$ cat src/rtl/weight_bram_sequencer_if.sv
// Handshake bundles for the weight BRAM sequencer: host load port and MAC weight stream.
interface weight_load_if #(
  parameter int unsigned AW = 5,
  parameter int unsigned DW = 16
);
  logic          ld_valid;
  logic          ld_ready;
  logic [AW-1:0] ld_addr;
  logic [DW-1:0] ld_data;

  modport master (output ld_valid, ld_addr, ld_data, input ld_ready);
  modport slave  (input ld_valid, ld_addr, ld_data, output ld_ready);
endinterface

interface weight_stream_if #(
  parameter int unsigned AW = 5,
  parameter int unsigned DW = 16
);
  logic          w_valid;
  logic          w_ready;
  logic [DW-1:0] w_data;
  logic [AW-1:0] w_index;
  logic          w_last;

  modport master (output w_valid, w_data, w_index, w_last, input w_ready);
  modport slave  (input w_valid, w_data, w_index, w_last, output w_ready);
endinterface

$ cat src/rtl/weight_bram_sequencer.sv
// Shares one weight BRAM port between host loads (IDLE) and an in-order
// read stream to the MAC (RUN) through a 2-entry output FIFO.
module weight_bram_sequencer #(
  parameter int unsigned DEPTH = 28,
  parameter int unsigned AW    = 5,
  parameter int unsigned DW    = 16
) (
  input  logic           CLK,
  input  logic           RST,
  input  logic           start,
  output logic           busy,
  output logic           done,
  weight_load_if.slave   ld,
  output logic [AW-1:0]  ADDR,
  output logic [DW-1:0]  DI,
  output logic           EN,
  output logic           WE,
  input  logic [DW-1:0]  bram_do,
  weight_stream_if.master w
);
  localparam int unsigned CW = $clog2(DEPTH + 1);

  typedef enum logic [1:0] {IDLE, RUN, DONE} state_t;

  state_t        state, state_d;
  logic [CW-1:0] issue_cnt;
  logic          inflight;
  logic [1:0]    fifo_count;
  logic          rd_ptr, wr_ptr;
  logic [DW-1:0] fifo_data [2];
  logic [AW-1:0] fifo_idx  [2];

  logic          pop, load, issue;
  logic [2:0]    occ;
  logic          en_d, we_d;
  logic [AW-1:0] addr_d;
  logic [DW-1:0] di_d;

  // Occupancy after this edge counts the read still in flight, so a third entry is never requested.
  assign pop         = w.w_valid & w.w_ready;
  assign occ         = 3'(fifo_count) + 3'(inflight) - 3'(pop);
  assign load        = ld.ld_valid & ld.ld_ready;
  assign ld.ld_ready = (state == IDLE) && !start;
  assign busy        = (state == RUN);
  assign done        = (state == DONE);
  assign w.w_valid   = (fifo_count != 2'd0);
  assign w.w_data    = fifo_data[rd_ptr];
  assign w.w_index   = fifo_idx[rd_ptr];
  assign w.w_last    = w.w_valid && (fifo_idx[rd_ptr] == AW'(DEPTH - 1));

  // Next state and next BRAM port values.
  always_comb begin
    state_d = state;
    en_d    = 1'b0;
    we_d    = 1'b0;
    addr_d  = ADDR;
    di_d    = DI;
    issue   = 1'b0;
    unique case (state)
      IDLE: begin
        if (start) begin
          state_d = RUN;
        end else if (load) begin
          en_d   = 1'b1;
          we_d   = 1'b1;
          addr_d = ld.ld_addr;
          di_d   = ld.ld_data;
        end
      end
      RUN: begin
        issue = (issue_cnt < CW'(DEPTH)) && (occ < 3'd2);
        if (issue) begin
          en_d   = 1'b1;
          addr_d = AW'(issue_cnt);
        end
        if (pop && w.w_last) state_d = DONE;
      end
      DONE:    state_d = IDLE;
      default: state_d = IDLE;
    endcase
  end

  // State register.
  always_ff @(posedge CLK or posedge RST) begin
    if (RST) state <= IDLE;
    else     state <= state_d;
  end

  // Registered BRAM port.
  always_ff @(posedge CLK or posedge RST) begin
    if (RST) begin
      EN   <= 1'b0;
      WE   <= 1'b0;
      ADDR <= '0;
      DI   <= '0;
    end else begin
      EN   <= en_d;
      WE   <= we_d;
      ADDR <= addr_d;
      DI   <= di_d;
    end
  end

  // Read issue counter and in-flight flag; the counter rewinds whenever not running.
  always_ff @(posedge CLK or posedge RST) begin
    if (RST) begin
      issue_cnt <= '0;
      inflight  <= 1'b0;
    end else begin
      inflight <= issue;
      if (state != RUN) issue_cnt <= '0;
      else if (issue)   issue_cnt <= issue_cnt + CW'(1);
    end
  end

  // Output FIFO: the in-flight read lands here with the address it was issued on.
  always_ff @(posedge CLK or posedge RST) begin
    if (RST) begin
      fifo_count <= 2'd0;
      rd_ptr     <= 1'b0;
      wr_ptr     <= 1'b0;
      for (int i = 0; i < 2; i++) begin
        fifo_data[i] <= '0;
        fifo_idx[i]  <= '0;
      end
    end else begin
      if (inflight) begin
        fifo_data[wr_ptr] <= bram_do;
        fifo_idx[wr_ptr]  <= ADDR;
        wr_ptr            <= ~wr_ptr;
      end
      if (pop) rd_ptr <= ~rd_ptr;
      fifo_count <= fifo_count + {1'b0, inflight} - {1'b0, pop};
    end
  end
endmodule

$ cat src/flat_wrapper.sv
// flat-port wrapper written by rule: the top's interface ports become plain ports
module weight_bram_sequencer_flat 
#(
  parameter int unsigned DEPTH = 28,
  parameter int unsigned AW    = 5,
  parameter int unsigned DW    = 16
)
  (CLK, RST, start, busy, done, ADDR, DI, EN, WE, bram_do, ld_ld_valid, ld_ld_addr, ld_ld_data, ld_ld_ready, w_w_valid, w_w_data, w_w_index, w_w_last, w_w_ready);
  weight_load_if #(.AW(AW), .DW(DW)) ld_i ();
  weight_stream_if #(.AW(AW), .DW(DW)) w_i ();
  input  logic CLK;
  input  logic RST;
  input  logic start;
  output logic busy;
  output logic done;
  output logic [AW-1:0] ADDR;
  output logic [DW-1:0] DI;
  output logic EN;
  output logic WE;
  input  logic [DW-1:0] bram_do;
  input wire logic [$bits(ld_i.ld_valid)-1:0] ld_ld_valid;
  input wire logic [$bits(ld_i.ld_addr)-1:0] ld_ld_addr;
  input wire logic [$bits(ld_i.ld_data)-1:0] ld_ld_data;
  output wire logic [$bits(ld_i.ld_ready)-1:0] ld_ld_ready;
  output wire logic [$bits(w_i.w_valid)-1:0] w_w_valid;
  output wire logic [$bits(w_i.w_data)-1:0] w_w_data;
  output wire logic [$bits(w_i.w_index)-1:0] w_w_index;
  output wire logic [$bits(w_i.w_last)-1:0] w_w_last;
  input wire logic [$bits(w_i.w_ready)-1:0] w_w_ready;
  assign ld_i.ld_valid = ld_ld_valid;
  assign ld_i.ld_addr = ld_ld_addr;
  assign ld_i.ld_data = ld_ld_data;
  assign ld_ld_ready = ld_i.ld_ready;
  assign w_w_valid = w_i.w_valid;
  assign w_w_data = w_i.w_data;
  assign w_w_index = w_i.w_index;
  assign w_w_last = w_i.w_last;
  assign w_i.w_ready = w_w_ready;
  weight_bram_sequencer #(.DEPTH(DEPTH), .AW(AW), .DW(DW)) u_core (.CLK(CLK), .RST(RST), .start(start), .busy(busy), .done(done), .ld(ld_i), .ADDR(ADDR), .DI(DI), .EN(EN), .WE(WE), .bram_do(bram_do), .w(w_i));
endmodule
$ cat config.mk
export PLATFORM = asap7
export DESIGN_NAME = weight_bram_sequencer_flat
export DESIGN_NICKNAME = d
export VERILOG_FILES = /design/src/rtl/weight_bram_sequencer_if.sv /design/src/rtl/weight_bram_sequencer.sv /design/src/flat_wrapper.sv
export SDC_FILE = /design/constraint.sdc
export NUM_CORES = 1
export LEC_CHECK = 0
export ABC_CLOCK_PERIOD_IN_PS = 420
export BUFFER_PORTS_ARGS = -buffer_cell BUFx4_ASAP7_75t_R
export CORE_ASPECT_RATIO = 0.7
export CORE_UTILIZATION = 50
export CORNER = TC
export DETAILED_ROUTE_END_ITERATION = 7
export HOLD_SLACK_MARGIN = 10.0
export PLACE_DENSITY = 0.79
export SYNTH_ARGS = -nofsm -noshare
export SYNTH_HDL_FRONTEND = slang
export SYNTH_SLANG_ARGS = --single-unit
$ cat constraint.sdc
# times in ps, capacitances in fF
create_clock -name CLK -period 420 [get_ports CLK]
set_input_delay 84 -clock CLK [delete_from_list [all_inputs] [get_ports CLK]]
set_output_delay 84 -clock CLK [all_outputs]
set_load 3 [all_outputs]
Yosys cells after proc, flatten, opt, wreduce, memory -nomap -nowiden. Index checks and enable logic that the tools add are counted.

Word-level logic and storage cells: 80. Flip-flop bits (word level): 77. Output and inout port bits: 49. Bits of input ports: 42.

Multiplexer cells: 27. Bitwise gates (word level): 7. $add $sub $neg: 5. $lt $le $gt $ge: 5. Reduce and logical (&&, ||, !) cells: 13. Eq/ne operators: 9.

Operators by type and width (count): 16-bit two-way mux (4); 5-bit two-way mux (9); 32-bit bitwise mux (1); 16-bit demux with 1-bit select (1); 10-bit bitwise mux (1); 5-bit case mux with 2 select lines (1); 2-bit by 1-bit inequality test with 1-bit output, second input constant (4); 2-bit nonzero test (3); 5-bit by 1-bit adder with 5-bit output, second input constant (1); 5-bit demux with 1-bit select (1); 5-bit == test, second input constant (1); 1-bit logical AND (5); 5-bit < comparator, second input constant (1); 1-bit two-way mux (5); 2-bit >= comparator, second input constant (2); 2-bit two-way mux (2); 2-bit inequality test, second input constant (2); 1-bit NOT with 2-bit output (2); 2-bit case mux with 2 select lines (1); 4-bit AND reduction (1); 2-bit by 1-bit adder with 3-bit output (1); 3-bit by 2-bit < comparator with 1-bit output, second input constant (1); 1-bit NOT (3); 3-bit AND reduction (1); 11 further kinds (12).

Logic depth before layout (Yosys ltp). Gate-level depths: netlist of run 1.

Depth in word-level cells: 9. Mapped depth: 7. Depth with buffers taken out: 5.

Worst setup path after synthesis of run 1. No wires, ideal clock.

Path kind: register to output. From: register u_core.rd_ptr. To: output port w_w_data[0]. Cell stages (with the launch flop): 4. Buffers on the path: 1. Slack: 170.3 ps. Data arrival time: 165.7 ps. Path through: DFFASRHQNx1 -> INVx1 -> BUFx2 -> AOI21x1.

Cells in the longest elaborated chain, start to end: 4.

Ends and longest elaborated chain: from (decl) (RTL line weight_bram_sequencer.sv:29) `logic rd_ptr, wr_ptr;`; from (signal assigned) (RTL line weight_bram_sequencer.sv:132) `if (pop) rd_ptr <= ~rd_ptr;`; 1-bit NOT with 2-bit output (implied by the code) (RTL line weight_bram_sequencer.sv:47) `assign w.w_data = fifo_data[rd_ptr];`; 16-bit two-way mux (implied by the code) (3 in series) (RTL line weight_bram_sequencer.sv:47); to (decl) (RTL line flat_wrapper.sv:26) `output wire logic [$bits(w_i.w_data)-1:0] w_w_data;`.

No other way between the ends. The select of a mux whose other input is x is not followed.

Worst setup path after layout of run 1.
From: register u_core.rd_ptr. To: output port w_w_last.

Cells in the longest elaborated chain, start to end: 6.

Ends and longest elaborated chain: 1-bit NOT with 2-bit output (implied by the code) (RTL line weight_bram_sequencer.sv:49) `assign w.w_last = w.w_valid && (fifo_idx[rd_ptr] == AW'(DEPTH - 1));`; 5-bit two-way mux (implied by the code) (3 in series) (RTL line weight_bram_sequencer.sv:49); 5-bit == test (RTL line weight_bram_sequencer.sv:49); 1-bit logical AND (RTL line weight_bram_sequencer.sv:49); to (decl) (RTL line flat_wrapper.sv:28) `output wire logic [$bits(w_i.w_last)-1:0] w_w_last;`.

No other way between the ends. The select of a mux whose other input is x is not followed.

==> impl_metrics.json, run 1 <==
{
  "die_w_um": 14.5,
  "grt_overflow_total": 0,
  "io_buffers": 90,
  "max_freq_mhz": 2750,
  "ys.flop_type": "DFFASRHQNx1",
  "synth.avg_cell_area_um2": 0.154,
  "io_pins": 91,
  "die_area_um2": 155,
  "ir_drop_mv": 4.27,
  "yosysMostFrequentCell": "DFFASRHQNx1",
  "critPathTopFamily": "buffers and inverters",
  "synth-async-reset-ratio": 1.00,
  "hold_violations": 0,
  "gp_congestion": 0.577,
  "num_vias": 3710,
  "grt_max_degree": 46,
  "syn_area_um2": 54.3,
  "cts_sinks": 77,
  "routed_wl_um": 996,
  "cts_hold_buf": 0,
  "r2r_slack_ps": 103,
  "drt_iter0_drc": 64,
  "swShare": 0.381,
  "start_kind": "flip-flop",
  "cp_num_cells": 4,
  "fillCellCount": 563,
  "startpoint": "u_core.rd_ptr",
  "fin_crit_sh": 0.867,
  "timing.rr.start": "u_core.state[0]",
  "synth-seq-area-share": 0.537,
  "required_ps": 336,
  "clkTransAtPathRegs_ps": 24,
  "drc_errors": 0,
  "ctsLongestPathBuffers": 2,
  "postCtsSetupBuffers": 0,
  "dp_worst_setup_slack_ps": 97.1,
  "yosys_warnings": 1,
  "synth.distinct_cells": 25,
  "viasPerCell": 6.35,
  "n_antenna_cell": 0,
  "hp-class": "in -> reg",
  "grt_pass1_wl_um": 1610,
  "layout-drive-gt1-share": 0.442,
  "end_kind": "primary output",
  "synthTopCellsByCount": "DFFASRHQNx1 (77), OA21x2 (59), NAND2x1 (45)",
  "critPathKind": "reg -> out",
  "die_h_um": 10.7,
  "hold_depth": 2,
  "worstHoldStart": "bram_do[4]",
  "fin_nets": 557,
  "r2r_cells": 5,
  "crit_chain": "BUFx3 > OR5x1 > AOI21x1 > BUFx4",
  "setup_ws_ps": 55.9,
  "worst_pin_slew_ps": 199,
  "dp_hpwl_um": 741,
  "yosysTopAreaCellShare": 0.537,
  "synthCells": 353,
  "place_inst": 568,
  "p_seq_frac": 0.351,
  "endpoint": "w_w_last",
  "status": "finished, final reports clean",
  "crit_path_top_delay_cell": "DFFASRHQNx1",
  "crit_buf_inv": 2,
  "slew_headroom": 0.379,
  "tritoncts": "built",
  "rsz0062_at_grt": "false",
  "ys_ff_latch": 77,
  "synth.largest_area_cell": "DFFASRHQNx1",
  "ctsResizeCount": 0,
  "final_max_slew_viol_count": 0,
  "cts_max_level": 3,
  "grt_pass1_vias": 3592,
  "clk_latency_ps": 63,
  "critPathMaxFanout": 23,
  "postLayoutCoreUtil": 0.644,
  "clkPwrFrac": 0.099,
  "ant_nets": 0,
  "area_growth_pct": 27.2,
  "reg2reg_to": "u_core.ADDR[2]",
  "grtUsageTotal": 0.0814,
  "slowest_delay_ps": 67,
  "core_area_um2": 107,
  "start_util": 0.506,
  "tns_ps": 0,
  "power_mw": 1.33,
  "p_int_mw": 0.826,
  "power_leakage_nw": 48.6,
  "p_switching_mw": 0.508,
  "first_pass_iters": 4,
  "wire_per_inst_um": 1.71,
  "stdcell_count": 584,
  "p_comb_frac": 0.550,
  "cts_root_buffer": "BUFx4",
  "skew_ps": 4.18,
  "ys_top_cells_by_area": "DFFASRHQNx1 (54%), OA21x2 (11%), NAND2x1 (7.2%), AOI21x1 (4.9%), AND2x2 (4.0%)",
  "rows": 32,
  "setup_viol": 0,
  "min_period_ps": 364,
  "maxCapViolCount": 0,
  "critPathArrivalTime_ps": 280,
  "cts_buffers": 9,
  "powerDensity_nw_per_um2": 19300
}
-- layer usage --
metal	GRT usage	vias to the layer above	routed length, µm
M4	0.0258	73	97
M3	0.152	242	458
M2	0.190	2002	370
M7	0	-	0
M5	0.0363	0	69
M6	0	0	0
M1	-	1393	-
-- cell type report --
cell class,instances,area (µm²),area share
clock inverter,5,0.408,0.00591
clock buffer,11,1.20,0.0173
multi-input combinational,214,21.5,0.311
timing repair buffer,95,9.74,0.141
sequential,77,29.2,0.422
tie,77,3.37,0.0487
inverter,41,1.87,0.0270
tap,64,1.87,0.0270
-- worst register-to-register path, delay by kind of cell (launching register included) --
kind	cells	stage delay, ps
flops	1	91
simple gates	1	76
compound gates	2	72
buf+inv	2	61
-- stage by stage --
step,hold slack [ps],instance area (µm²)
5_1_grt,44.8,69.1
3_3_place_gp,58.6,67.5
3_5_place_dp,58.8,67.5
6_report,48.1,69.1
4_1_cts,46.4,69.1
2_1_floorplan,56.2,57.6
-- sequential cells by signal, summed over array words and instances (netlist names), 2 cells and up --
signal	count
u_core.DI	16
u_core.ADDR	5
u_core.fifo_idx	10
u_core.fifo_data	32
u_core.issue_cnt	5
u_core.state	2
u_core.fifo_count	2
-- kinds of logic (layout without fill, tap and decap cells) --
family / count (synthesis) / in the layout / share of synthesized area
other: 1 / 77 / 0.000805
flip-flops: 77 / 77 / 0.537
AND/OR/NAND/NOR: 109 / 109 / 0.179
XOR/XNOR: 5 / 5 / 0.0148
AO/OA/AOI/OAI: 100 / 100 / 0.202
buffers and inverters: 61 / 152 / 0.0668
-- power by group through the flow --
stage	Clock, mW	Sequential, mW	Combinational (mW)
2_1_floorplan	0	0.460	0.572
3_3_place_gp	0	0.473	0.728
3_5_place_dp	0	0.475	0.734
4_1_cts	0.134	0.468	0.738
5_1_grt	0.140	0.476	0.766
6_report	0.132	0.468	0.733
-- layout by cell type, fill, tap and decap left out, types with 4 or more instances in the layout --
cell / instances
AND2x2: 25
AOI21x1: 23
BUFx4: 99
DFFASRHQNx1: 77
INVx1: 38
INVx3: 4
NAND2x1: 45
OA211x2: 8
OA21x2: 59
OR2x2: 18
OR3x1: 7
OR4x1: 6
TIEHIx1: 77
XNOR2x2: 4
-- worst min path at each step --
| stage | slack [ps] | endpoint |
|---|---|---|
| 2_1_floorplan | 56 | u_core.issue_cnt[4] |
| 3_3_place_gp | 59 | u_core.issue_cnt[4] |
| 3_5_place_dp | 59 | u_core.issue_cnt[4] |
| 4_1_cts | 46 | u_core.state[1] |
| 5_1_grt | 45 | u_core.fifo_data[23] |
| 6_report | 48 | u_core.fifo_data[20] |
Power figures use the tool's default switching activity.
==> run 2: changes to the inputs <==
==> constraint.sdc (replaced) <==
# times in ps, capacitances in fF
create_clock -name CLK -period 420 [get_ports CLK]
set_input_delay 84 -clock CLK [delete_from_list [all_inputs] [get_ports CLK]]
set_output_delay 84 -clock CLK [all_outputs]
set_load 2 [all_outputs]
==> run 2 against run 1 <==
- worst setup slack worse by 0.097 ps
- flip-flop and latch count unchanged
- total power down 1.7%
- maximum frequency about the same
- register-to-register slack worse by 3 ps
- sequential share of layout area down 0.089 points
- global-route usage up 0.10 points
- design area up 0.21%
- non-clock buffer count unchanged
==> impl_metrics.json, run 2 (synthesis results as in run 1) <==
{
  "status": "finished, final reports clean",
  "end_kind": "primary output",
  "largest_register_ffs": 32,
  "cts_root_buffer": "BUFx4",
  "clk_latency_ps": 64,
  "rows": 32,
  "fillCellCount": 580,
  "slew_headroom": 0.407,
  "die_area_um2": 155,
  "io_buffers": 90,
  "max_freq_mhz": 2750,
  "worst_pin_slew_ps": 190,
  "critPathMaxFanout": 23,
  "final_common_cell": "BUFx4",
  "crit_buf_inv": 2,
  "tritoncts": "built",
  "crit_chain": "BUFx3 > OR5x1 > AOI21x1 > BUFx4",
  "cts_max_level": 3,
  "grt_pass1_vias": 3575,
  "powerDensity_nw_per_um2": 18900,
  "clkPwrFrac": 0.109,
  "cts_hold_buf": 0,
  "cts_sinks": 77,
  "swShare": 0.364,
  "power_leakage_nw": 48.9,
  "ctsResizeCount": 0,
  "final_max_slew_viol_count": 0,
  "clkTransAtPathRegs_ps": 25,
  "min_period_ps": 364,
  "rsz0062_at_grt": "false",
  "drc_errors": 0,
  "layout-drive-gt1-share": 0.442,
  "hold_violations": 0,
  "postCtsSetupBuffers": 0,
  "cts_buffers": 9,
  "slowest_delay_ps": 68,
  "fin_crit_sh": 0.867,
  "fin_hold_ws_ps": 47.0,
  "p_seq_frac": 0.357,
  "core_area_um2": 107,
  "ctsLongestPathBuffers": 2,
  "skew_ps": 4.02,
  "ir_drop_mv": 5.07,
  "required_ps": 336,
  "first_pass_iters": 2,
  "routed_wl_um": 1010,
  "tns_ps": 0,
  "p_switching_mw": 0.476,
  "fin_nets": 557,
  "start_util": 0.506,
  "setup_viol": 0,
  "start_kind": "flip-flop",
  "io_pins": 91,
  "grtUsageTotal": 0.0824,
  "critPathArrivalTime_ps": 280,
  "p_int_mw": 0.834,
  "hp-class": "in -> reg",
  "maxCapViolCount": 0,
  "critPathKind": "reg -> out",
  "viasPerCell": 6.33,
  "largestRegisters": "u_core.fifo_data (32), u_core.DI (16), u_core.fifo_idx (10)",
  "critPathTopFamily": "buffers and inverters",
  "p_comb_frac": 0.535,
  "die_w_um": 14.5,
  "grt_max_degree": 45,
  "dp_hpwl_um": 745,
  "grt_pass1_wl_um": 1650,
  "drt_iter0_drc": 61,
  "mostFrequentLayoutCells": "BUFx4 (99), DFFASRHQNx1 (77), TIEHIx1 (77)",
  "ant_nets": 0,
  "die_h_um": 10.7,
  "grt_overflow_total": 0,
  "num_vias": 3697,
  "top_register": "u_core.fifo_data",
  "wire_per_inst_um": 1.72,
  "gp_congestion": 0.575,
  "area_growth_pct": 27.5,
  "n_antenna_cell": 0,
  "crit_path_top_delay_cell": "DFFASRHQNx1"
}
## run 2: power groups by stage
stage	combinational, mW	clock [mW]	sequential [mW]
finish	0.700	0.142	0.468
global route	0.734	0.150	0.475
CTS	0.705	0.144	0.468
detailed placement	0.702	0	0.474
global placement	0.696	0	0.472
floorplan	0.540	0	0.460
## run 2: worst paths after layout
kind | start | to | slack [ps] | depth (start not counted)
max | u_core.rd_ptr | w_w_last | 56 | 4
min | bram_do[4] | u_core.fifo_data[20] | 47 | 2
max reg2reg | u_core.state[0] | u_core.ADDR[1] | 100 | 5
min reg2reg | u_core.issue_cnt[4] | u_core.issue_cnt[4] | 57 | 1
max in group asynchronous | RST | u_core.wr_ptr | 248 | 3
min in group asynchronous | RST | u_core.DI[1] | 58 | 2
## run 2: layout make-up
| type | instances | area, µm² | share of cell area |
|---|---|---|---|
| tie | 77 | 3.37 | 0.0486 |
| clock buffer | 12 | 1.40 | 0.0202 |
| multi-input combinational | 214 | 21.5 | 0.310 |
| clock inverter | 4 | 0.350 | 0.00505 |
| inverter | 41 | 1.87 | 0.0270 |
| timing repair buffer | 95 | 9.74 | 0.141 |
| sequential | 77 | 29.2 | 0.422 |
| tap | 64 | 1.87 | 0.0270 |
## run 2: layer usage
layer,global-route usage,up-vias,wire [µm]
M7,0,-,0
M6,0,0,0
M5,0.0363,0,66
M4,0.0281,76,94
M3,0.156,230,469
M2,0.188,1998,375
M1,-,1393,-
## run 2: stage by stage
stage | instance area [µm²] | instances | worst slack [ps] | util | power (mW)
floorplan | 57.6 | 429 | 136 | - | 1.00
global placement | 67.5 | 568 | 102 | 0.629 | 1.17
detailed placement | 67.5 | 568 | 95.2 | 0.629 | 1.18
CTS | 69.2 | 584 | 53.8 | 0.645 | 1.32
global route | 69.2 | 584 | 45.1 | 0.645 | 1.36
finish | 69.2 | 584 | 55.8 | 0.645 | 1.31
## run 2: worst reg2reg max path: stages (launching register included)
cell	delay [ps]
DFFASRHQNx1	91
INVx3	15
OR4x2	76
INVx3	46
AO21x1	41
OA211x2	35
==> run 3: changes to the inputs <==
--- a/config.mk
+++ b/config.mk
@@ -10,6 +10,7 @@
 export CORE_ASPECT_RATIO = 0.7
 export CORE_UTILIZATION = 50
 export CORNER = TC
+export CTS_BUF_LIST = BUFx4_ASAP7_75t_R BUFx8_ASAP7_75t_R
 export DETAILED_ROUTE_END_ITERATION = 7
 export HOLD_SLACK_MARGIN = 10.0
 export PLACE_DENSITY = 0.79
==> run 3 against run 2 <==
- die area unchanged
- total power decreased by 1.3%
- first-iteration DRC count increased by 6.6%
- register-to-register slack about the same
- routed wire length decreased by 0.30%
- flip-flop and latch count unchanged
- largest cell class unchanged
==> impl_metrics.json, run 3 (synthesis results as in run 1) <==
{
  "status": "finished, final reports clean",
  "fin_nets": 557,
  "viasPerCell": 6.28,
  "start_kind": "flip-flop",
  "hp-class": "in -> reg",
  "power_leakage_nw": 48.4,
  "clk_latency_ps": 64,
  "cts_max_level": 3,
  "clkTransAtPathRegs_ps": 25,
  "cts_buffers": 9,
  "crit_path_top_delay_cell": "DFFASRHQNx1",
  "placed_area_um2": 67.5,
  "required_ps": 336,
  "top_register": "u_core.fifo_data",
  "first_pass_iters": 3,
  "grt_max_degree": 45,
  "min_period_ps": 364,
  "maxCapViolCount": 0,
  "final_common_cell": "BUFx4",
  "cts_hold_buf": 0,
  "die_h_um": 10.7,
  "final_max_slew_viol_count": 0,
  "io_pins": 91,
  "end_kind": "primary output",
  "grt_overflow_total": 0,
  "ctsResizeCount": 0,
  "rows": 32,
  "die_w_um": 14.5,
  "core_area_um2": 107,
  "tns_ps": 0,
  "area_growth_pct": 27.0,
  "gp_congestion": 0.575,
  "dp_hpwl_um": 745,
  "grtUsageTotal": 0.0824,
  "max_freq_mhz": 2750,
  "wire_per_inst_um": 1.72,
  "slew_headroom": 0.410,
  "fin_crit_sh": 0.866,
  "start_util": 0.506,
  "grt_pass1_wl_um": 1650,
  "dr_wl_m3_um": 470,
  "critPathArrivalTime_ps": 280,
  "cts_sinks": 77,
  "mostFrequentLayoutCells": "BUFx4 (100), DFFASRHQNx1 (77), TIEHIx1 (77)",
  "critPathMaxFanout": 23,
  "setup_viol": 0,
  "largestRegisters": "u_core.fifo_data (32), u_core.DI (16), u_core.fifo_idx (10)",
  "layout-drive-gt1-share": 0.442,
  "drt_iter0_drc": 65,
  "power_mw": 1.29,
  "grt_pass1_vias": 3576,
  "num_vias": 3668,
  "crit_chain": "BUFx3 > OR5x1 > AOI21x1 > BUFx4",
  "design_area_um2": 69.0,
  "rsz0062_at_grt": "false",
  "hold_violations": 0,
  "critPathKind": "reg -> out",
  "ir_drop_mv": 5.04,
  "wl_m2_um": 376,
  "slowest_delay_ps": 68,
  "fillCellCount": 579,
  "io_buffers": 90,
  "routed_wl_um": 1000,
  "drc_errors": 0,
  "largest_register_ffs": 32,
  "postLayoutCoreUtil": 0.643,
  "ant_nets": 0,
  "powerDensity_nw_per_um2": 18800,
  "n_antenna_cell": 0,
  "postCtsSetupBuffers": 0,
  "die_area_um2": 155,
  "tritoncts": "built",
  "wl_m4_um": 89,
  "skew_ps": 4.00,
  "cts_root_buffer": "BUFx4",
  "ctsLongestPathBuffers": 2,
  "worst_pin_slew_ps": 189
}
[run 3: cell types whose count changed in the layout (fill, tap and decap cells not counted)]
| cell | previous run | this run |
|---|---|---|
| BUFx10 | 2 | 0 |
| BUFx4 | 99 | 100 |
| INVx2 | 1 | 3 |
| BUFx2 | 1 | 0 |
[run 3: path summary, 6_finish.rpt]
path                                     start  cells past startpoint                   end  slack, ps
setup / recovery                 u_core.rd_ptr                      4              w_w_last         56
hold / removal                      bram_do[4]                      2  u_core.fifo_data[20]         47
setup reg to reg               u_core.state[0]                      5        u_core.ADDR[1]        100
hold reg to reg            u_core.issue_cnt[4]                      1   u_core.issue_cnt[4]         57
max in group asynchronous                  RST                      3         u_core.wr_ptr        253
min in group asynchronous                  RST                      2          u_core.DI[1]         58
[run 3: cell type report]
cell class / count / area (µm²) / share of cell area
Tie cell: 77 / 3.37 / 0.0488
Inverter: 41 / 1.87 / 0.0271
Clock inverter: 6 / 0.467 / 0.00676
Tap cell: 64 / 1.87 / 0.0271
Timing Repair Buffer: 95 / 9.74 / 0.141
Multi-Input combinational cell: 214 / 21.5 / 0.311
Sequential cell: 77 / 29.2 / 0.423
Clock buffer: 10 / 1.02 / 0.0148
[run 3: per-layer routing]
metal | GRT usage | share of wire
M3 | 0.156 | 0.47
M6 | 0 | 0
M5 | 0.0363 | 0.066
M4 | 0.0281 | 0.089
M2 | 0.188 | 0.38
M7 | 0 | 0
[run 3: metrics by stage]
step / cells / worst slack, ps / hold WS [ps]
2_1_floorplan: 429 / 136 / 56.1
3_3_place_gp: 568 / 102 / 58.9
3_5_place_dp: 568 / 95.2 / 58.4
4_1_cts: 584 / 53.8 / 46.6
5_1_grt: 584 / 45.1 / 44.4
6_report: 584 / 56.3 / 47.2
[run 3: report_power, final]
part           switching (mW)  internal [mW]
logic                   0.317          0.384
clock network          0.0770         0.0486
registers              0.0825          0.385
total                   0.476          0.817
[run 3: critical path, delay by kind of cell, from the launching register on]
family	cells	cell delay (ps)
buffers and inverters	2	76
DFF	1	68
and+or+nand+nor	1	48
AOI/OAI and AO/OA	1	23
